Note: the PDK is modified. The flow below ran on ASAP7 with modified .lib files, in which the cells' delays, pin capacitances and power were randomly rescaled. The results are therefore not those of the original ASAP7. The other PDK files (.lef, .gds, wire RC) are unchanged.

**config.mk**
```make
export PLATFORM = asap7
export DESIGN_NAME = instr_fetch
export DESIGN_NICKNAME = d
export VERILOG_FILES = /design/src/rtl/instr_fetch.sv
export SDC_FILE = /design/constraint.sdc
export NUM_CORES = 1
export LEC_CHECK = 0
export ABC_AREA = 1
export ABC_CLOCK_PERIOD_IN_PS = 220
export BUFFER_PORTS_ARGS = -buffer_cell BUFx2_ASAP7_75t_R
export CORE_ASPECT_RATIO = 0.8
export CORE_MARGIN = 1
export CORE_UTILIZATION = 50
export CORNER = TC
export DETAILED_ROUTE_END_ITERATION = 10
export PLACE_DENSITY = 0.68
export SLEW_MARGIN = 20
export SYNTH_ARGS = -nofsm -noshare
export SYNTH_HDL_FRONTEND = slang
export SYNTH_SLANG_ARGS = --single-unit
export TC_NLDM_LIB_FILES = /design/modified/asap7sc7p5t_AO_RVT_TT_nldm_211120.lib /design/modified/asap7sc7p5t_INVBUF_RVT_TT_nldm_220122.lib /design/modified/asap7sc7p5t_OA_RVT_TT_nldm_211120.lib /design/modified/asap7sc7p5t_SIMPLE_RVT_TT_nldm_211120.lib /design/modified/asap7sc7p5t_SEQ_RVT_TT_nldm_220123.lib
```
**constraint.sdc**
```tcl
# times in ps, capacitances in fF
create_clock -name clk -period 220 [get_ports clk]
set_input_delay 44 -clock clk [delete_from_list [all_inputs] [get_ports clk]]
set_output_delay 44 -clock clk [all_outputs]
set_load 2 [all_outputs]
```
**src/rtl/instr_fetch.sv**
```systemverilog
// Instruction fetch stage: serially loaded program buffer issued one word per cycle
// to decode, with stall hold, NOP fill and a done flag once the program is exhausted.
module instr_fetch #(
  parameter int             DEPTH = 64,
  parameter int             IW    = 25,
  parameter logic [IW-1:0]  NOP   = 25'h1800000,
  localparam int            AW    = $clog2(DEPTH)
) (
  input  logic          clk,
  input  logic          reset,
  input  logic          load_en,
  input  logic [IW-1:0] load_data,
  input  logic          start,
  input  logic          stall,
  output logic [IW-1:0] instructionIF,
  output logic          valid,
  output logic [AW-1:0] pc,
  output logic [AW:0]   count,
  output logic          full,
  output logic          done
);

  typedef enum logic [1:0] {IDLE, RUN, DONE} state_t;

  state_t        state;
  logic [IW-1:0] mem [DEPTH];
  logic          wrEn;
  logic [AW-1:0] wrAddr;
  logic          lastIssue;
  logic          empty;

  assign full      = (count == (AW+1)'(DEPTH));
  assign empty     = (count == '0);
  assign lastIssue = ({1'b0, pc} == count - (AW+1)'(1));

  // start always beats load_en; RUN never writes the buffer.
  always_comb begin
    wrEn   = 1'b0;
    wrAddr = '0;
    if (!reset && load_en && !start) begin
      case (state)
        IDLE: if (!full) begin
          wrEn   = 1'b1;
          wrAddr = count[AW-1:0];
        end
        DONE: begin
          wrEn   = 1'b1;
          wrAddr = '0;
        end
        default: ;
      endcase
    end
  end

  // Buffer is deliberately left out of reset.
  always_ff @(posedge clk) begin
    if (wrEn) mem[wrAddr] <= load_data;
  end

  always_ff @(posedge clk) begin
    if (reset) begin
      state         <= IDLE;
      instructionIF <= NOP;
      valid         <= 1'b0;
      pc            <= '0;
      count         <= '0;
      done          <= 1'b0;
    end else begin
      case (state)
        IDLE: begin
          if (start) begin
            pc <= '0;
            if (empty) begin
              state <= DONE;
              done  <= 1'b1;
            end else begin
              state <= RUN;
            end
          end else if (load_en && !full) begin
            count <= count + (AW+1)'(1);
          end
        end
        RUN: begin
          if (!stall) begin
            instructionIF <= mem[pc];
            valid         <= 1'b1;
            pc            <= pc + AW'(1);
            if (lastIssue) state <= DONE;
          end
        end
        DONE: begin
          instructionIF <= NOP;
          valid         <= 1'b0;
          done          <= 1'b1;
          if (start) begin
            // An empty program has nothing to re-issue, so stay finished.
            if (!empty) begin
              done  <= 1'b0;
              pc    <= '0;
              state <= RUN;
            end
          end else if (load_en) begin
            count <= (AW+1)'(1);
            done  <= 1'b0;
            pc    <= '0;
            state <= IDLE;
          end
        end
        default: state <= IDLE;
      endcase
    end
  end

endmodule

```
**asap7_excerpts/config.mk**
```make
# Excerpt of asap7/config.mk
# The design's config.mk overrides what is set with ?=.
export DONT_USE_CELLS          = *x1p*_ASAP7* *xp*_ASAP7*
export DONT_USE_CELLS          += SDF* ICG*
export MIN_ROUTING_LAYER       ?= M2
export MIN_CLK_ROUTING_LAYER   ?= M4
export MAX_ROUTING_LAYER       ?= M7
```
**asap7_excerpts/tech.lef**
```lef
# Excerpt of asap7/lef/asap7_tech_1x_201209.lef
LAYER M2
  TYPE ROUTING ;
  DIRECTION HORIZONTAL ;
  WIDTH 0.018 ;
  PITCH 0.045 0.036 ;
END M2
LAYER M3
  TYPE ROUTING ;
  DIRECTION VERTICAL ;
  PITCH 0.036 ;
  WIDTH 0.018 ;
END M3
LAYER M4
  TYPE ROUTING ;
  DIRECTION HORIZONTAL ;
  PITCH 0.048 ;
  WIDTH 0.024 ;
END M4
LAYER M5
  TYPE ROUTING ;
  DIRECTION VERTICAL ;
  PITCH 0.048 ;
  WIDTH 0.024 ;
END M5
LAYER M6
  TYPE ROUTING ;
  DIRECTION HORIZONTAL ;
  PITCH 0.064 ;
  WIDTH 0.032 ;
END M6
LAYER M7
  TYPE ROUTING ;
  DIRECTION VERTICAL ;
  PITCH 0.064 ;
  WIDTH 0.032 ;
  TYPE ROUTING ;
  DIRECTION VERTICAL ;
END M7
# Excerpt of asap7/lef/asap7sc7p5t_28_R_1x_220121a.lef
SITE asap7sc7p5t
  CLASS CORE ;
  SIZE 0.054 BY 0.270 ;
END asap7sc7p5t
```
**asap7_excerpts/setRC.tcl**
```tcl
# Excerpt of asap7/setRC.tcl
# kohm/um and fF/um, for estimates until the routed wires are extracted.
set_layer_rc -layer M2 -resistance 4.62311E-02 -capacitance 1.84542E-01
set_layer_rc -layer M3 -resistance 3.63251E-02 -capacitance 1.53955E-01
set_layer_rc -layer M4 -resistance 2.03083E-02 -capacitance 1.89434E-01
set_layer_rc -layer M5 -resistance 1.93005E-02 -capacitance 1.71593E-01
set_layer_rc -layer M6 -resistance 1.18619E-02 -capacitance 1.76146E-01
set_layer_rc -layer M7 -resistance 1.25311E-02 -capacitance 1.47030E-01
set_wire_rc -signal -resistance 3.23151E-02 -capacitance 1.73323E-01
set_wire_rc -clock -resistance 5.13971E-02 -capacitance 1.44549E-01
```
**asap7_excerpts/modified/cells.lib**
```liberty
/* Modified .lib (not the original ASAP7 values) */
/* Excerpt of the modified library that the flow read. It holds, for a selection of cell families,
   the type with the most total area after synthesis of the first run. It also covers part of the
   worst setup path after layout of the first run. Some of that path's arcs have their delay table,
   with only the index points near the path's slews and loads. The other tables are samples, cut to
   their first index points. All files have the units and conditions of the first. Everything else
   is left out. */
/* /design/modified/asap7sc7p5t_AO_RVT_TT_nldm_211120.lib (modified) */
library (asap7sc7p5t_AO_RVT_TT_nldm_211120) {
  delay_model : table_lookup;
  capacitive_load_unit (1,ff);
  leakage_power_unit : "1pW";
  time_unit : "1ps";
  voltage_unit : "1V";
  input_threshold_pct_fall : 50;
  input_threshold_pct_rise : 50;
  nom_voltage : 0.7;
  output_threshold_pct_fall : 50;
  output_threshold_pct_rise : 50;
  slew_lower_threshold_pct_fall : 10;
  slew_lower_threshold_pct_rise : 10;
  slew_upper_threshold_pct_fall : 90;
  slew_upper_threshold_pct_rise : 90;
  lu_table_template (delay_template_7x7_x1) {
    variable_1 : input_net_transition;
    variable_2 : total_output_net_capacitance;
  }
  power_lut_template (power_template_7x7_x1) {
    variable_1 : input_transition_time;
    variable_2 : total_output_net_capacitance;
  }
  cell (AO21x1_ASAP7_75t_R) {
    area : 0.08748;
    leakage_power () {
      value : 173.506;
    }
    pin (Y) {
      direction : output;
      function : "(A1 * A2) + (B)";
      max_capacitance : 46.08;
      internal_power () {
        related_pin : "B";
        when : "(!A1 * !A2)";
        rise_power (power_template_7x7_x1) {
          index_1 ("5, 10");
          index_2 ("0.72, 1.44");
          values ( \
            "0.0838898, 0.0872546", \
            "0.080437, 0.0836117" \
          );
        }
      }
    }
    pin (A1) {
      direction : input;
      capacitance : 0.472621;
    }
    pin (A2) {
      direction : input;
      capacitance : 0.484517;
    }
    pin (B) {
      direction : input;
      capacitance : 0.485126;
    }
  }
  cell (AOI21x1_ASAP7_75t_R) {
    area : 0.11664;
    pin (Y) {
      direction : output;
      function : "(!A1 * !B) + (!A2 * !B)";
      max_capacitance : 23.04;
      timing () {
        related_pin : "A2";
        timing_sense : negative_unate;
        timing_type : combinational;
        cell_rise (delay_template_7x7_x1) {
          index_1 ("5, 10");
          index_2 ("0.36, 0.72");
          values ( \
            "6.78853, 7.89512", \
            "7.85785, 8.95102" \
          );
        }
      }
    }
    pin (A1) {
      direction : input;
      capacitance : 0.945642;
    }
    pin (A2) {
      direction : input;
      capacitance : 0.818796;
    }
    pin (B) {
      direction : input;
      capacitance : 0.964215;
    }
  }
}
/* /design/modified/asap7sc7p5t_INVBUF_RVT_TT_nldm_220122.lib (modified) */
library (asap7sc7p5t_INVBUF_RVT_TT_nldm_211120) {
  lu_table_template (delay_template_7x7_x1) {
    variable_1 : input_net_transition;
    variable_2 : total_output_net_capacitance;
  }
  cell (BUFx12f_ASAP7_75t_R) {
    area : 0.26244;
    pin (Y) {
      direction : output;
      function : "A";
      max_capacitance : 368.64;
      timing () {
        related_pin : "A";
        timing_sense : positive_unate;
        timing_type : combinational;
        cell_rise (delay_template_7x7_x1) {
          index_1 ("40, 80, 160");
          index_2 ("11.52, 23.04, 46.08");
          values ( \
            "14.6823, 17.118, 21.5556", \
            "18.2868, 20.741, 25.2039", \
            "23.0981, 25.6844, 30.1583" \
          );
        }
      }
    }
    pin (A) {
      direction : input;
      capacitance : 1.64002;
    }
  }
  cell (BUFx2_ASAP7_75t_R) {
    area : 0.0729;
    leakage_power () {
      value : 231.924;
    }
    pin (Y) {
      direction : output;
      function : "A";
      max_capacitance : 92.16;
    }
    pin (A) {
      direction : input;
      capacitance : 0.373995;
    }
  }
  cell (INVx13_ASAP7_75t_R) {
    area : 0.2187;
    pin (Y) {
      direction : output;
      function : "!A";
      max_capacitance : 737.28;
      timing () {
        related_pin : "A";
        timing_sense : negative_unate;
        timing_type : combinational;
        cell_rise (delay_template_7x7_x1) {
          index_1 ("5, 10, 20");
          index_2 ("23.04, 46.08, 92.16, 184.32");
          values ( \
            "6.88868, 11.1549, 19.6816, 36.7092", \
            "7.87176, 12.1788, 20.6767, 37.7073", \
            "9.9461, 14.2127, 22.7599, 39.7827" \
          );
        }
      }
    }
    pin (A) {
      direction : input;
      capacitance : 6.64538;
    }
  }
  cell (INVx1_ASAP7_75t_R) {
    area : 0.04374;
    leakage_power () {
      value : 68.0412;
    }
    pin (Y) {
      direction : output;
      function : "!A";
      max_capacitance : 46.08;
    }
    pin (A) {
      direction : input;
      capacitance : 0.551736;
    }
  }
}
/* /design/modified/asap7sc7p5t_OA_RVT_TT_nldm_211120.lib (modified) */
library (asap7sc7p5t_OA_RVT_TT_nldm_211120) {
  lu_table_template (delay_template_7x7_x1) {
    variable_1 : input_net_transition;
    variable_2 : total_output_net_capacitance;
  }
  power_lut_template (power_template_7x7_x1) {
    variable_1 : input_transition_time;
    variable_2 : total_output_net_capacitance;
  }
  cell (OAI21x1_ASAP7_75t_R) {
    area : 0.11664;
    leakage_power () {
      value : 261.959;
    }
    pin (Y) {
      direction : output;
      function : "(!A1 * !A2) + (!B)";
      max_capacitance : 46.08;
      timing () {
        related_pin : "A2";
        timing_sense : negative_unate;
        timing_type : combinational;
        cell_rise (delay_template_7x7_x1) {
          index_1 ("5, 10, 20");
          index_2 ("0.72, 1.44");
          values ( \
            "5.57939, 7.11088", \
            "6.31309, 7.84885", \
            "7.64548, 9.2927" \
          );
        }
      }
      internal_power () {
        related_pin : "B";
        when : "(!A1 * A2)";
        rise_power (power_template_7x7_x1) {
          index_1 ("5, 10, 20");
          index_2 ("0.72, 1.44");
          values ( \
            "0.302614, 0.305865", \
            "0.2938, 0.299686", \
            "0.289969, 0.291689" \
          );
        }
      }
    }
    pin (A1) {
      direction : input;
      capacitance : 0.845424;
    }
    pin (A2) {
      direction : input;
      capacitance : 0.723898;
    }
    pin (B) {
      direction : input;
      capacitance : 0.950524;
    }
  }
}
/* /design/modified/asap7sc7p5t_SIMPLE_RVT_TT_nldm_211120.lib (modified) */
library (asap7sc7p5t_SIMPLE_RVT_TT_nldm_211120) {
  lu_table_template (delay_template_7x7_x1) {
    variable_1 : input_net_transition;
    variable_2 : total_output_net_capacitance;
  }
  cell (AND2x2_ASAP7_75t_R) {
    area : 0.08748;
    leakage_power () {
      value : 208.203;
    }
    pin (Y) {
      direction : output;
      function : "(A * B)";
      max_capacitance : 92.16;
      timing () {
        related_pin : "B";
        timing_sense : positive_unate;
        timing_type : combinational;
        cell_rise (delay_template_7x7_x1) {
          index_1 ("20, 40");
          index_2 ("1.44, 2.88");
          values ( \
            "13.4905, 15.4946", \
            "16.3439, 18.3971" \
          );
        }
      }
    }
    pin (A) {
      direction : input;
      capacitance : 0.357661;
    }
    pin (B) {
      direction : input;
      capacitance : 0.389478;
    }
  }
  cell (NAND2x1_ASAP7_75t_R) {
    area : 0.08748;
    leakage_power () {
      value : 250.898;
    }
    pin (Y) {
      direction : output;
      function : "(!A) + (!B)";
      max_capacitance : 46.08;
      timing () {
        related_pin : "A";
        timing_sense : negative_unate;
        timing_type : combinational;
        cell_rise (delay_template_7x7_x1) {
          index_1 ("5, 10");
          index_2 ("0.72, 1.44");
          values ( \
            "7.47151, 9.60574", \
            "8.7066, 10.9109" \
          );
        }
      }
    }
    pin (A) {
      direction : input;
      capacitance : 0.683226;
    }
    pin (B) {
      direction : input;
      capacitance : 0.683328;
    }
  }
  cell (NOR2x1_ASAP7_75t_R) {
    area : 0.08748;
    leakage_power () {
      value : 235.52;
    }
    pin (Y) {
      direction : output;
      function : "(!A * !B)";
      max_capacitance : 46.08;
      timing () {
        related_pin : "B";
        timing_sense : negative_unate;
        timing_type : combinational;
        cell_rise (delay_template_7x7_x1) {
          index_1 ("5, 10");
          index_2 ("0.72, 1.44");
          values ( \
            "8.13773, 11.0513", \
            "9.61632, 12.6021" \
          );
        }
      }
    }
    pin (A) {
      direction : input;
      capacitance : 0.801088;
    }
    pin (B) {
      direction : input;
      capacitance : 0.813744;
    }
  }
  cell (OR3x1_ASAP7_75t_R) {
    area : 0.08748;
    leakage_power () {
      value : 228.197;
    }
    pin (Y) {
      direction : output;
      function : "(A) + (B) + (C)";
      max_capacitance : 46.08;
      timing () {
        related_pin : "A";
        timing_sense : positive_unate;
        timing_type : combinational;
        cell_rise (delay_template_7x7_x1) {
          index_1 ("5, 10, 20");
          index_2 ("0.72, 1.44");
          values ( \
            "10.6438, 13.092", \
            "11.9843, 14.4279", \
            "14.2843, 16.7338" \
          );
        }
      }
    }
    pin (A) {
      direction : input;
      capacitance : 0.573764;
    }
    pin (B) {
      direction : input;
      capacitance : 0.53647;
    }
    pin (C) {
      direction : input;
      capacitance : 0.536748;
    }
  }
  cell (XOR2x2_ASAP7_75t_R) {
    area : 0.16038;
    leakage_power () {
      value : 567.129;
    }
    pin (Y) {
      direction : output;
      function : "(A * !B) + (!A * B)";
      max_capacitance : 92.16;
      timing () {
        related_pin : "A";
        timing_sense : positive_unate;
        timing_type : combinational;
        when : "!B";
        cell_rise (delay_template_7x7_x1) {
          index_1 ("5, 10");
          index_2 ("1.44, 2.88");
          values ( \
            "11.8706, 13.8838", \
            "12.4923, 14.5041" \
          );
        }
      }
    }
    pin (A) {
      direction : input;
      capacitance : 0.635378;
    }
    pin (B) {
      direction : input;
      capacitance : 0.670701;
    }
  }
}
/* /design/modified/asap7sc7p5t_SEQ_RVT_TT_nldm_220123.lib (modified) */
library (asap7sc7p5t_SEQ_RVT_TT_nldm_220123) {
  lu_table_template (delay_template_7x7) {
    variable_1 : input_net_transition;
    variable_2 : total_output_net_capacitance;
  }
  power_lut_template (passive_power_template_7x1) {
    variable_1 : input_transition_time;
  }
  cell (DFFHQNx1_ASAP7_75t_R) {
    area : 0.2916;
    leakage_power () {
      value : 496.232;
    }
    pin (QN) {
      direction : output;
      function : "IQN";
      max_capacitance : 46.08;
    }
    pin (CLK) {
      direction : input;
      capacitance : 0.465241;
      internal_power () {
        when : "(!D * !QN)";
        fall_power (passive_power_template_7x1) {
          index_1 ("5, 10");
          values ( \
            "0.568099, 0.564701" \
          );
        }
      }
    }
    pin (D) {
      direction : input;
      capacitance : 0.547646;
    }
    ff (IQN,IQNN) {
      clocked_on : "CLK";
      next_state : "!D";
    }
  }
  cell (DFFHQNx3_ASAP7_75t_R) {
    area : 0.32076;
    pin (QN) {
      direction : output;
      function : "IQN";
      max_capacitance : 92.16;
      timing () {
        related_pin : "CLK";
        timing_sense : non_unate;
        timing_type : rising_edge;
        cell_fall (delay_template_7x7) {
          index_1 ("5, 10");
          index_2 ("1.44, 2.88");
          values ( \
            "55.1308, 59.2785", \
            "56.6094, 60.7475" \
          );
        }
      }
    }
    pin (CLK) {
      direction : input;
      capacitance : 0.465757;
    }
    pin (D) {
      direction : input;
      capacitance : 0.547506;
    }
    ff (IQN,IQNN) {
      clocked_on : "CLK";
      next_state : "!D";
    }
  }
}
```
# results with the modified .lib
-- Word level (Yosys, flattened, before mapping)
Memory sizes are Yosys's and may differ from the RTL's. A register that Yosys moved wholly into a read port is not among the register bits.
Cells that the tools add are included.
- multiplexer cells: 39
- $add $sub $neg: 3
- reductions and logical operators: 16
- equal/unequal tests: 14
- operators with widths (cell ; number):
    2-to-1 mux 6 bit ; 10
    one-hot mux 25 bit (2 select lines) ; 1
    2-to-1 mux 7 bit ; 4
    2-to-1 mux 25 bit ; 1
    one-hot mux 6 bit (3 select lines) ; 1
    != test 2 bit (second input constant) ; 8
    AND reduction 5 bit ; 3
    2-to-1 mux 2 bit ; 7
    one-hot mux 7 bit (2 select lines) ; 1
    2-to-1 mux 1 bit ; 10
    adder 7 x 1 -> 7 bit (second input constant) ; 1
    == test 6 x 7 -> 1 bit ; 1
    == test 7 bit (second input constant) ; 1
    logical NOT 7 bit ; 1
    subtractor 7 x 1 -> 7 bit (second input constant) ; 1
    adder 6 x 1 -> 6 bit (second input constant) ; 1
    != test 3 bit (second input constant) ; 2
    one-hot mux 1 bit (2 select lines) ; 3
    one-hot mux 2 bit (3 select lines) ; 1
    nonzero test 2 bit ; 2
    logical AND 1 bit ; 3
    logical NOT 1 bit ; 3
    AND reduction 3 bit ; 1
    nonzero test 3 bit ; 1
    4 further kinds ; 4
- input port bits: 30
- output and inout port bits: 41
- flip-flop bits (word level): 42
- memory bits (writable): 1600
- memories: 1
- memories (memory ; words ; width ; rd ports ; clocked after Yosys merged registers in ; wr ports ; line ; source):
    mem ; 64 ; 25 ; 1 ; 1 ; 1 ; 26 ; logic [IW-1:0] mem [DEPTH];

-- Longest topological paths before layout
Gate-level depths: netlist of the first run.
- word-level depth: 6
- mapped depth: 14
- depth with buffers taken out: 11

-- Worst setup path before layout of the first run
Ideal clock, no wire load.
- path type: register -> register
- start point: reg count[3]
- end point: mem mem[8][24]
- stages on the path, launching flop included: 11
- setup time: 16.8 ps
- arrival: 174.3 ps
- data required time: 203.2 ps
- path slack: 28.8 ps
- buffers on the path: 2
- cells stage by stage: DFFHQNx1 > AND2x2 > AND4x1 > AND3x1 > NOR2x1 > AND3x1 > BUFx3 > NAND2x2 > BUFx3 > NAND2x1 > OAI21x1
- longest elaborated chain between the ends: 6
- elaborated cells between the ends (all ways): 9
- ends and longest elaborated chain (element ; line ; source):
    start, declared ; 18 ; output logic [AW:0] count,
    start signal, assigned ; 80 ; count <= count + (AW+1)'(1);
    start signal, assigned ; 103 ; count <= (AW+1)'(1);
    == test 7 bit ; 32 ; assign full = (count == (AW+1)'(DEPTH));
    2-to-1 mux 1 bit ; 42 ; IDLE: if (!full) begin
    one-hot mux 1 bit (2 select lines) ; 41 ; case (state)
    2-to-1 mux 1 bit ; 40 ; if (!reset && load_en && !start) begin
    2-to-1 mux 1 bit ; 57 ; if (wrEn) mem[wrAddr] <= load_data;
    2-to-1 mux 1 bit (implied by the code) ; 57 ;
    end, declared ; 26 ;
Several ways; a longest one is shown, not always the timed one.

-- Use of the excerpt's cells after synthesis of the first run
- cells by type (cell type ; number ; area of all instances (µm²)):
    DFFHQNx1 ; 1648 ; 480.557
    OAI21x1 ; 1304 ; 152.099
    AO21x1 ; 1254 ; 109.700
    BUFx2 ; 1126 ; 82.085
    AND2x2 ; 873 ; 76.370
    NAND2x1 ; 676 ; 59.136
    INVx1 ; 1035 ; 45.271
    NOR2x1 ; 337 ; 29.481
    AOI21x1 ; 79 ; 9.215
    XOR2x2 ; 9 ; 1.443
    BUFx12f ; 3 ; 0.787
    OR3x1 ; 2 ; 0.175
    types not in the excerpt (26) ; 1762 ; 186.857
    total ; 10108 ; 1233.176

-- Worst setup path after layout of the first run, arc by arc
With extracted wires. A load is pins plus wire; the timer also models wire resistance, so a delay can differ from the table's value at that load.
- path type: register -> register
- launch clock arrival: 56.3 ps
- arcs (cell type ; timing arc ; edges ; input wire delay (ps) ; input transition (ps) ; load (fF) ; cell delay (ps) ; arrival at the output (ps)):
    DFFHQNx3 ; CLK -> QN ; rise -> fall ; 0.0 ; 7.4 ; 2.07 ; 57.6 ; 114.0
    BUFx6f ; A -> Y ; fall -> fall ; 0.2 ; 24.3 ; 8.92 ; 13.9 ; 128.0
    INVx13 ; A -> Y ; fall -> rise ; 0.7 ; 9.0 ; 46.91 ; 6.6 ; 135.4
    BUFx12f ; A -> Y ; rise -> rise ; 27.9 ; 88.1 ; 13.44 ; 17.6 ; 180.8
    BUFx6f ; A -> Y ; rise -> rise ; 0.3 ; 9.3 ; 15.35 ; 10.4 ; 191.5
    AND2x2 ; B -> Y ; rise -> rise ; 7.6 ; 27.6 ; 0.92 ; 13.8 ; 212.9
    OAI22x1 ; B1 -> Y ; rise -> fall ; 0.1 ; 5.5 ; 0.50 ; 4.9 ; 217.9
    AND2x2 ; B -> Y ; fall -> fall ; 0.0 ; 5.8 ; 0.87 ; 10.1 ; 228.0
    OAI21x1 ; A2 -> Y ; fall -> rise ; 0.1 ; 4.5 ; 1.20 ; 6.5 ; 234.6
    INVx1 ; A -> Y ; rise -> fall ; 0.2 ; 9.6 ; 0.65 ; 4.2 ; 238.9
    OA21x2 ; B -> Y ; fall -> fall ; 0.1 ; 4.1 ; 0.84 ; 8.3 ; 247.3
    NOR2x1 ; B -> Y ; fall -> rise ; 0.0 ; 4.9 ; 1.07 ; 9.5 ; 256.8
    OAI21x1 ; A2 -> Y ; rise -> fall ; 0.1 ; 15.4 ; 0.93 ; 5.9 ; 262.8
    AOI21x1 ; A2 -> Y ; fall -> rise ; 0.1 ; 6.5 ; 0.64 ; 8.0 ; 270.8
- arrival: 270.9 ps
- data required time: 258.1 ps
- path slack: -12.8 ps

# results with the modified .lib
==> results.sh, run 1 <==
export IMPL_status="complete, but fails checks"
export IMPL_arrival_ps=271
export IMPL_max_cap_violations=0
export IMPL_clk_pin_slew_worst_paths_ps=9
export IMPL_place_gp_congestion=0.6209
export IMPL_synth_comb_area_leader="compound AO/OA/AOI/OAI gates"
export IMPL_hpwlAfterDp_um=24830
export IMPL_final_common_cell="DFFHQNx1"
export IMPL_ys_types=38
export IMPL_drt_wirelength_per_cell_um=3.498
export IMPL_vias=90080
export IMPL_synth_seq_cells=1648
export IMPL_synth_cell_area_sq_um=1233
export IMPL_antenna_cells=0
export IMPL_synth_simple_area_share=0.1908
export IMPL_fin_skew_ps=7.252
export IMPL_cts_made_buffers=112
export IMPL_relSlewSlack=0.4744
export IMPL_critPathTopFamily="flip-flops"
export IMPL_use_m2=0.3847
export IMPL_switchingPower_mw=4.617
export IMPL_ys_seq_area_frac=0.3897
export IMPL_path_class="reg -> reg"
export IMPL_cts_tree="done"
export IMPL_endpoint_kind="flip-flop"
export IMPL_path_cells="BUFx6f, INVx13, BUFx12f, BUFx6f, AND2x2, OAI22x1, AND2x2, OAI21x1, INVx1, OA21x2, NOR2x1, OAI21x1, AOI21x1"
export IMPL_clock_path_buffers=3
export IMPL_synth_xor_area_share=0.001170
export IMPL_post_route_util=0.5398
export IMPL_core_area_sq_um=2456
export IMPL_power_internal_mw=17.51
export IMPL_yosys_area_share_adder=0
export IMPL_finalMaxSlewViolations=0
export IMPL_max_freq_mhz=4296
export IMPL_insertion_delay_ps=59
export IMPL_vdd_ir_drop_max_mv=10.20
export IMPL_setup_viol=17
export IMPL_critPathRequiredTime_ps=258
export IMPL_pin_count=71
export IMPL_num_rows=164
export IMPL_comb_power_share=0.098
export IMPL_grt_util_m4=0.06585
export IMPL_worst_slew_pin_slew_ps=168.2
export IMPL_synthTopCellsByArea="DFFHQNx1 (39%), OAI21x1 (12%), AO21x1 (8.9%)"
export IMPL_synth_top_area_frac=0.3897
export IMPL_h_tree_depth=3
export IMPL_rsz0062_at_grt="yes"
export IMPL_track_usage=0.1559
export IMPL_synth_compound_area_frac=0.3016
export IMPL_grt_pass1_wl_um=50190
export IMPL_firstDrtPassIters=5
export IMPL_hold_class="in -> reg"
export IMPL_hold_violations=0
export IMPL_crit_buf_inv=5
export IMPL_slowest_stage="DFFHQNx3"
export IMPL_dieArea_sq_um=2670
export IMPL_drc_errors=0
export IMPL_violations="setup timing"
export IMPL_ant_nets=0
export IMPL_power_share_clock=0.483
export IMPL_critPathMaxFanout=26
export IMPL_grt_pass1_vias=75270
export IMPL_layout_common_cells="DFFHQNx1 (1643), OAI21x1 (1304), AO21x1 (1254), INVx1 (1031), AND2x2 (869)"
export IMPL_swShare=0.2087
export IMPL_ys_warn_count=1
export IMPL_overflow=0
export IMPL_syn_num_nets=10140
export IMPL_synth_area_per_cell_sq_um=0.1220
export IMPL_critPathMaxStageDelay_ps=58
export IMPL_clockRootBuffer="BUFx16f"
export IMPL_synth_top_area_cell="DFFHQNx1"
export IMPL_layout_nets=9724
export IMPL_power_density_nw_per_um2=16690
export IMPL_wirelength_um=35970
export IMPL_start_util=0.5022
export IMPL_grt_busiest_layer="M2"
export IMPL_grt_max_degree=52
export IMPL_die_width_um=57.52
export IMPL_setup_tns_ps=-73.92
export IMPL_m3_usage=0.2914
export IMPL_fp_dieH_um=46.42
export IMPL_io_buffer_count=70
export IMPL_routed_via_density=8.760
export IMPL_min_period_ps=232.8
export IMPL_drive_gt1_frac=0.2461
export IMPL_p_leak_nw=2837
export IMPL_cp_start_kind="flip-flop"
export IMPL_finalWorstSetupSlack_ps=-12.75
export IMPL_cts_sinks=1648
export IMPL_drtIter0Drc=1968
export IMPL_pwr_share_seq=0.419
export IMPL_syn_inst=10110
export IMPL_area_growth_pct=7.487
export IMPL_final_period_utilization=1.058
## worst paths after layout
check / start / end / slack, ps / depth (start not counted)
max reg2reg: flip-flop / instructionIF[12]$_SDFFE_PP0P_ / -13 / 13
min reg2reg: mem[46][24]$_DFFE_PP_ / mem[46][24]$_DFFE_PP_ / 37 / 1
max: flip-flop / instructionIF[12]$_SDFFE_PP0P_ / -13 / 13
min: load_data[5] / mem[50][5]$_DFFE_PP_ / 11 / 2
## worst register-to-register path, stage delays in order (launching register included)
cell	delay [ps]
DFFHQNx3	58
BUFx6f	14
INVx13	7
BUFx12f	45
BUFx6f	11
AND2x2	21
OAI22x1	5
AND2x2	10
OAI21x1	7
INVx1	4
OA21x2	8
NOR2x1	10
OAI21x1	6
AOI21x1	8
## metal layers
metal / share of wire / wire length (um)
M7: 0 / 0
M2: 0.36 / 12860
M5: 0.024 / 856
M3: 0.45 / 16100
M4: 0.17 / 6132
M6: 0.00056 / 20
## kinds of logic after synthesis
family | count (synthesis)
XOR/XNOR | 9
buffers and inverters | 2337
flip-flops | 1648
AND/OR/NAND/NOR | 2650
AO/OA/AOI/OAI | 3464
## repair_timing
item	in CTS	in global routing
endpoints found under the hold margin	9	0
gates resized for setup	1	47
setup buffers	1	10
cloned	0	12
hold buffers	8	0
endpoints found under the setup margin	4	21
pin swaps	0	24
## sequential cells by signal, summed over array words and instances (netlist names), named ones only
register	cells
mem	1600
instructionIF	25
count	7
pc	6
state	2
done	1
valid	1
## cells in the mapped netlist
library cell / n
INVx4: 2
BUFx5: 1
AND2x4: 11
BUFx2: 1126
NOR2x1: 337
AND5x2: 1
OA22x2: 5
INVx2: 8
DFFHQNx1: 1648
AND3x1: 702
OAI21x1: 1304
BUFx4: 3
NAND2x1: 676
BUFx4f: 14
XOR2x2: 9
BUFx6f: 9
OR3x1: 2
AO21x2: 41
AOI21x1: 79
AND5x1: 2
OAI22x1: 337
OR4x1: 1
INVx3: 6
INVx5: 1
NAND3x1: 2
OA21x2: 418
OA221x2: 7
AO21x1: 1254
INVx1: 1035
AND2x2: 873
AND3x4: 2
BUFx3: 129
BUFx12f: 3
NAND2x2: 35
AOI22x1: 1
AND4x1: 6
OA211x2: 12
AOI211x1: 6
## final cells by class
class                   instances  area (sq um)
clock inverters                37         5.118
clock buffers                 172         62.49
repair buffers                757         107.0
flip-flops and latches       1648         480.7
multi-input cells            6123         609.1
inverters                    1052         46.74
fillers                     11730          1130
well taps                     494         14.41
## per-stage QoR
stage	worst slack (ps)	hold slack [ps]	std cells	total power [mW]	instance area [sq um]
after floorplan	28.85	35.77	10110	11.03	1233
after global placement	3.253	36.59	10040	11.50	1251
after detailed placement	3.732	37.12	10040	11.51	1251
after CTS	0.5045	0.8369	10260	22.01	1320
after global routing	-15.92	7.348	10280	22.40	1326
final	-12.75	10.74	10280	22.13	1326
## power by group through the flow
stage               sequential [mW]  combinational (mW)  clock (mW)
CTS                            9.29                2.09        10.6
global placement               9.44                2.06           0
finish                         9.28                2.17        10.7
floorplan                      9.43                1.60           0
detailed placement             9.44                2.07           0
global route                   9.27                2.24        10.9
Note: power is estimated with default switching activity, not from simulation.
==> run 2, diff against run 1 <==
- CORE_ASPECT_RATIO: 0.8 -> 1.2
# results with the modified .lib
==> run 2 against run 1 <==
Critical endpoint is now instructionIF[14]$_SDFFE_PP0P_; final cell count up 0.43%; sequential cell count unchanged; cell area up 0.34%; the run still ends with setup timing unresolved.
==> results.sh, run 2 (synthesized netlist as in run 1, its figures left out) <==
export IMPL_status="complete, but fails checks"
export IMPL_violations="setup timing"
export IMPL_slowest_stage="DFFHQNx3"
export IMPL_grt_pass1_wl_um=49970
export IMPL_whs_path_depth=3
export IMPL_vias=89490
export IMPL_hold_class="in -> reg"
export IMPL_layout_common_cells="DFFHQNx1 (1643), OAI21x1 (1304), AO21x1 (1254), INVx1 (1029), AND2x2 (870)"
export IMPL_clock_path_buffers=3
export IMPL_largest_register_ffs=1600
export IMPL_final_period_utilization=1.051
export IMPL_nFillCells=11780
export IMPL_critPathRequiredTime_ps=263
export IMPL_relSlewSlack=0.6101
export IMPL_h_tree_depth=3
export IMPL_finalPower_mw=21.94
export IMPL_firstDrtPassIters=5
export IMPL_area_growth_pct=7.856
export IMPL_antenna_cells=0
export IMPL_p_leak_nw=2864
export IMPL_hold_worst_slack_ps=12.09
export IMPL_regMostFlops="mem"
export IMPL_endpoint_kind="flip-flop"
export IMPL_rsz0062_at_grt="yes"
export IMPL_pin_count=71
export IMPL_clk_pin_slew_worst_paths_ps=10
export IMPL_track_usage=0.1543
export IMPL_dr_wl_m4_um=4973
export IMPL_cts_sinks=1648
export IMPL_setup_viol=11
export IMPL_finalMaxSlewViolations=0
export IMPL_min_period_ps=231.1
export IMPL_final_common_cell="DFFHQNx1"
export IMPL_fin_skew_ps=9.484
export IMPL_drc_errors=0
export IMPL_drtIter0Drc=1649
export IMPL_hpwlAfterDp_um=24550
export IMPL_drive_gt1_frac=0.2494
export IMPL_finalWorstSetupSlack_ps=-11.13
export IMPL_wirelength_um=35680
export IMPL_grt_max_degree=49
export IMPL_die_width_um=47.34
export IMPL_grt_pass1_vias=76430
export IMPL_place_ws_ps=-9.460
export IMPL_layout_nets=9762
export IMPL_num_rows=201
export IMPL_dpl_cell_area_sq_um=1252
export IMPL_core_area_sq_um=2459
export IMPL_routed_via_density=8.666
export IMPL_multi_input_area_sq_um=609.2
export IMPL_path_cells="BUFx6f, CKINVDCx8, BUFx10, BUFx6f, OA21x2, OA21x2, NOR2x1, OAI21x1, INVx1, AOI21x1, OAI21x1, AOI21x1"
export IMPL_top_regs="mem: 1600 flops, instructionIF: 25 flops, count: 7 flops"
export IMPL_max_cap_violations=0
export IMPL_insertion_delay_ps=58
export IMPL_ff_latch_area_sq_um=480.7
export IMPL_worst_slew_pin_slew_ps=124.8
export IMPL_wl_m3_um=17780
export IMPL_overflow=0
export IMPL_drt_wirelength_per_cell_um=3.455
export IMPL_start_util=0.5015
export IMPL_fp_dieH_um=56.40
export IMPL_max_freq_mhz=4326
export IMPL_place_gp_congestion=0.6170
export IMPL_post_route_util=0.5409
export IMPL_rr_worst_depth=12
export IMPL_arrival_ps=274
export IMPL_ant_nets=0
export IMPL_cts_tree="done"
export IMPL_wl_m2_um=12100
export IMPL_post_route_cell_area_sq_um=1330
export IMPL_io_buffer_count=70
export IMPL_cp_start_kind="flip-flop"
export IMPL_cts_made_buffers=111
export IMPL_path_class="reg -> reg"
export IMPL_critPathMaxStageDelay_ps=55
export IMPL_power_density_nw_per_um2=16500
export IMPL_dieArea_sq_um=2670
export IMPL_vdd_ir_drop_max_mv=8.784
export IMPL_hold_violations=0
export IMPL_top_layer="M7"
export IMPL_critPathMaxFanout=20
export IMPL_clockRootBuffer="BUFx16f"
## run 2: changes by cell type in the layout (fill, tap and decap cells not counted), moves of 2 or more
| cell | delta |
|---|---|
| BUFx6f | +39 |
| BUFx4 | -2 |
| CKINVDCx10 | -2 |
| BUFx10 | -4 |
| INVx2 | +2 |
| NAND2x2 | +3 |
| NAND2x1 | -3 |
| INVx3 | +7 |
| INVx1 | -2 |
| BUFx12f | +4 |
| CKINVDCx16 | -2 |
| INVx5 | -3 |
| INVx13 | -2 |
## run 2: where the power goes
part / switching, mW / internal (mW) / leakage [nW]
logic: 1.24 / 0.995 / 1920
registers: 0.0738 / 9.20 / 769
clock network: 3.23 / 7.21 / 173
## run 2: cell type report
class	count	share of cell area
clock buffers	167	0.04608
clock inverters	38	0.002993
inverters	1052	0.03531
multi-input cells	6123	0.4580
flip-flops and latches	1648	0.3614
well taps	503	0.01103
repair buffers	795	0.08511
repair inverters	1	0.00006577
## run 2: worst max-delay path: cells and delay by family, from the launching register on
kind / cells / cell delay, ps
AOI/OAI and AO/OA: 6 / 66
buffers and inverters: 5 / 59
DFF: 1 / 55
and+or+nand+nor: 1 / 11
## run 2: timing repair
item                       in CTS  in global routing
gates cloned                    0                  7
hold endpoints to repair       10                  0
hold buffers                    6                  0
pin swaps                       0                 20
setup buffers                   2                 49
setup endpoints to repair       8                 18
resized for setup               3                 47
## run 2: per-layer routing
metal  track usage  up-vias
M7               0        -
M6               0        2
M3          0.3296     6643
M2          0.3492    50460
M4         0.04554      486
M5         0.02361        8
M1               -    31900
## run 2: stage by stage
| step | setup TNS [ps] | cells |
|---|---|---|
| after CTS | 0 | 10270 |
| final | -45.48 | 10330 |
| after global routing | -36.42 | 10330 |
| after global placement | -18.83 | 10060 |
| after floorplan | 0 | 10110 |
| after detailed placement | -16.20 | 10060 |
## run 2: path summary, 6_finish.rpt
kind / start / endpoint / slack (ps)
worst max-delay path: flip-flop / instructionIF[14]$_SDFFE_PP0P_ / -11
worst min-delay path: load_data[4] / mem[26][4]$_DFFE_PP_ / 12
worst min register to register: mem[62][24]$_DFFE_PP_ / mem[62][24]$_DFFE_PP_ / 38
worst max register to register: flip-flop / instructionIF[14]$_SDFFE_PP0P_ / -11
==> run 3, diff against run 2 <==
- SKIP_CTS_REPAIR_TIMING: default -> 1
# results with the modified .lib
==> run 3 against run 2 <==
The flow still finishes with violations (setup timing); hold slack about the same; clock-buffer cell count unchanged; non-clock buffer count decreased by 56; critical path type unchanged.
==> results.sh, run 3 (synthesized netlist as in run 1, its figures left out) <==
export IMPL_status="complete, but fails checks"
export IMPL_violations="setup timing"
export IMPL_wl_m3_um=17690
export IMPL_dpl_cell_area_sq_um=1252
export IMPL_final_period_utilization=1.066
export IMPL_dr_wl_m4_um=4914
export IMPL_post_route_util=0.5369
export IMPL_hold_path_end="mem[41][21]$_DFFE_PP_"
export IMPL_vdd_ir_drop_max_mv=8.779
export IMPL_pin_count=71
export IMPL_cp_start_kind="flip-flop"
export IMPL_grt_util_m4=0.04543
export IMPL_dieArea_sq_um=2670
export IMPL_place_gp_congestion=0.6170
export IMPL_wirelength_um=35460
export IMPL_worstHoldStart="load_data[21]"
export IMPL_grt_max_degree=49
export IMPL_regMostFlops="mem"
export IMPL_arrival_ps=271
export IMPL_start_util=0.5015
export IMPL_num_rows=201
export IMPL_cts_made_buffers=111
export IMPL_cts_tree="done"
export IMPL_relSlewSlack=0.6173
export IMPL_m3_usage=0.3294
export IMPL_fin_skew_ps=8.851
export IMPL_p_leak_nw=2819
export IMPL_ant_nets=0
export IMPL_core_area_sq_um=2459
export IMPL_antenna_cells=0
export IMPL_hold_class="in -> reg"
export IMPL_routed_via_density=8.687
export IMPL_final_common_cell="DFFHQNx1"
export IMPL_grt_pass1_wl_um=49960
export IMPL_max_cap_violations=0
export IMPL_hpwlAfterDp_um=24550
export IMPL_largest_register_ffs=1600
export IMPL_finalPower_mw=21.86
export IMPL_finalWorstSetupSlack_ps=-14.49
export IMPL_finalMaxSlewViolations=0
export IMPL_track_usage=0.1542
export IMPL_rrSetupSlack_ps=-14
export IMPL_die_width_um=47.34
export IMPL_vias=89210
export IMPL_io_buffer_count=70
export IMPL_use_m2=0.3493
export IMPL_drive_gt1_frac=0.2449
export IMPL_whs_path_depth=2
export IMPL_hold_worst_slack_ps=12.07
export IMPL_top_regs="mem: 1600 flops, instructionIF: 25 flops, count: 7 flops"
export IMPL_drc_errors=0
export IMPL_wl_m2_um=12050
export IMPL_fp_dieH_um=56.40
export IMPL_path_class="reg -> reg"
export IMPL_timing_rr_end="instructionIF[2]$_SDFFE_PP0P_"
export IMPL_rsz0062_at_grt="yes"
export IMPL_grt_busiest_layer="M2"
export IMPL_firstDrtPassIters=5
export IMPL_layout_common_cells="DFFHQNx1 (1643), OAI21x1 (1304), AO21x1 (1254), INVx1 (1032), AND2x2 (873)"
export IMPL_post_route_cell_area_sq_um=1320
export IMPL_clk_pin_slew_worst_paths_ps=8
export IMPL_setup_viol=24
export IMPL_layout_nets=9705
export IMPL_grt_pass1_vias=76380
export IMPL_area_growth_pct=7.048
export IMPL_clock_path_buffers=3
export IMPL_hold_violations=0
export IMPL_drt_wirelength_per_cell_um=3.453
export IMPL_insertion_delay_ps=56
export IMPL_h_tree_depth=3
export IMPL_cts_sinks=1648
export IMPL_overflow=0
export IMPL_power_density_nw_per_um2=16560
export IMPL_drtIter0Drc=1630
export IMPL_critPathMaxFanout=24
export IMPL_clockRootBuffer="BUFx16f"
export IMPL_critPathRequiredTime_ps=257
export IMPL_min_period_ps=234.5
export IMPL_rr_worst_depth=12
export IMPL_worst_slew_pin_slew_ps=122.5
export IMPL_endpoint_kind="flip-flop"
export IMPL_max_freq_mhz=4265
-- run 3: layout make-up --
class	instances	area [sq um]
Inverter	1052	46.64
Clock inverter	38	3.980
Fill cell	11810	1139
Clock buffer	167	61.29
Multi-Input combinational cell	6123	609.1
Tap cell	503	14.67
Sequential cell	1648	480.7
Timing Repair Buffer	739	103.7
-- run 3: through the flow --
stage          setup TNS, ps  cells  setup WS, ps
6_report              -108.6  10270        -14.49
5_1_grt               -131.7  10270        -14.70
4_1_cts               -43.25  10260        -15.76
3_5_place_dp          -16.20  10060        -9.460
3_3_place_gp          -18.83  10060        -9.810
2_1_floorplan              0  10110         28.85
-- run 3: critical path, cell delays in order (launching register included) --
cell,delay (ps)
DFFHQNx3,68
BUFx6f,16
BUFx12f,15
BUFx6f,14
AND2x2,15
OAI22x1,7
OAI21x1,5
OAI21x1,6
INVx1,6
OA21x2,11
NOR2x1,10
OAI21x1,6
AOI21x1,8
-- run 3: how the worst max path moves through the flow --
| stage | start | end | cells past startpoint | slack, ps |
|---|---|---|---|---|
| 3_3_place_gp | flip-flop | instructionIF[24]$_SDFFE_PP1P_ | 12 | -10 |
| 6_report | flip-flop | instructionIF[2]$_SDFFE_PP0P_ | 12 | -14 |
| 2_1_floorplan | count[3]$_SDFFE_PP0P_ | mem[8][24]$_DFFE_PP_ | 10 | 29 |
| 3_5_place_dp | flip-flop | instructionIF[24]$_SDFFE_PP1P_ | 12 | -9 |
| 4_1_cts | flip-flop | instructionIF[24]$_SDFFE_PP1P_ | 12 | -16 |
| 5_1_grt | flip-flop | instructionIF[14]$_SDFFE_PP0P_ | 10 | -15 |
-- run 3: routing by layer --
layer,up-vias,part of all wire
M7,-,0
M6,0,0.00062
M5,6,0.022
M4,474,0.14
M3,6670,0.50
M2,50280,0.34
M1,31780,-
-- run 3: power breakdown --
group / leakage [nW] / internal [mW] / switching, mW
Combinational: 1880 / 0.930 / 1.22
Clock: 173 / 7.21 / 3.23
Sequential: 769 / 9.20 / 0.0749
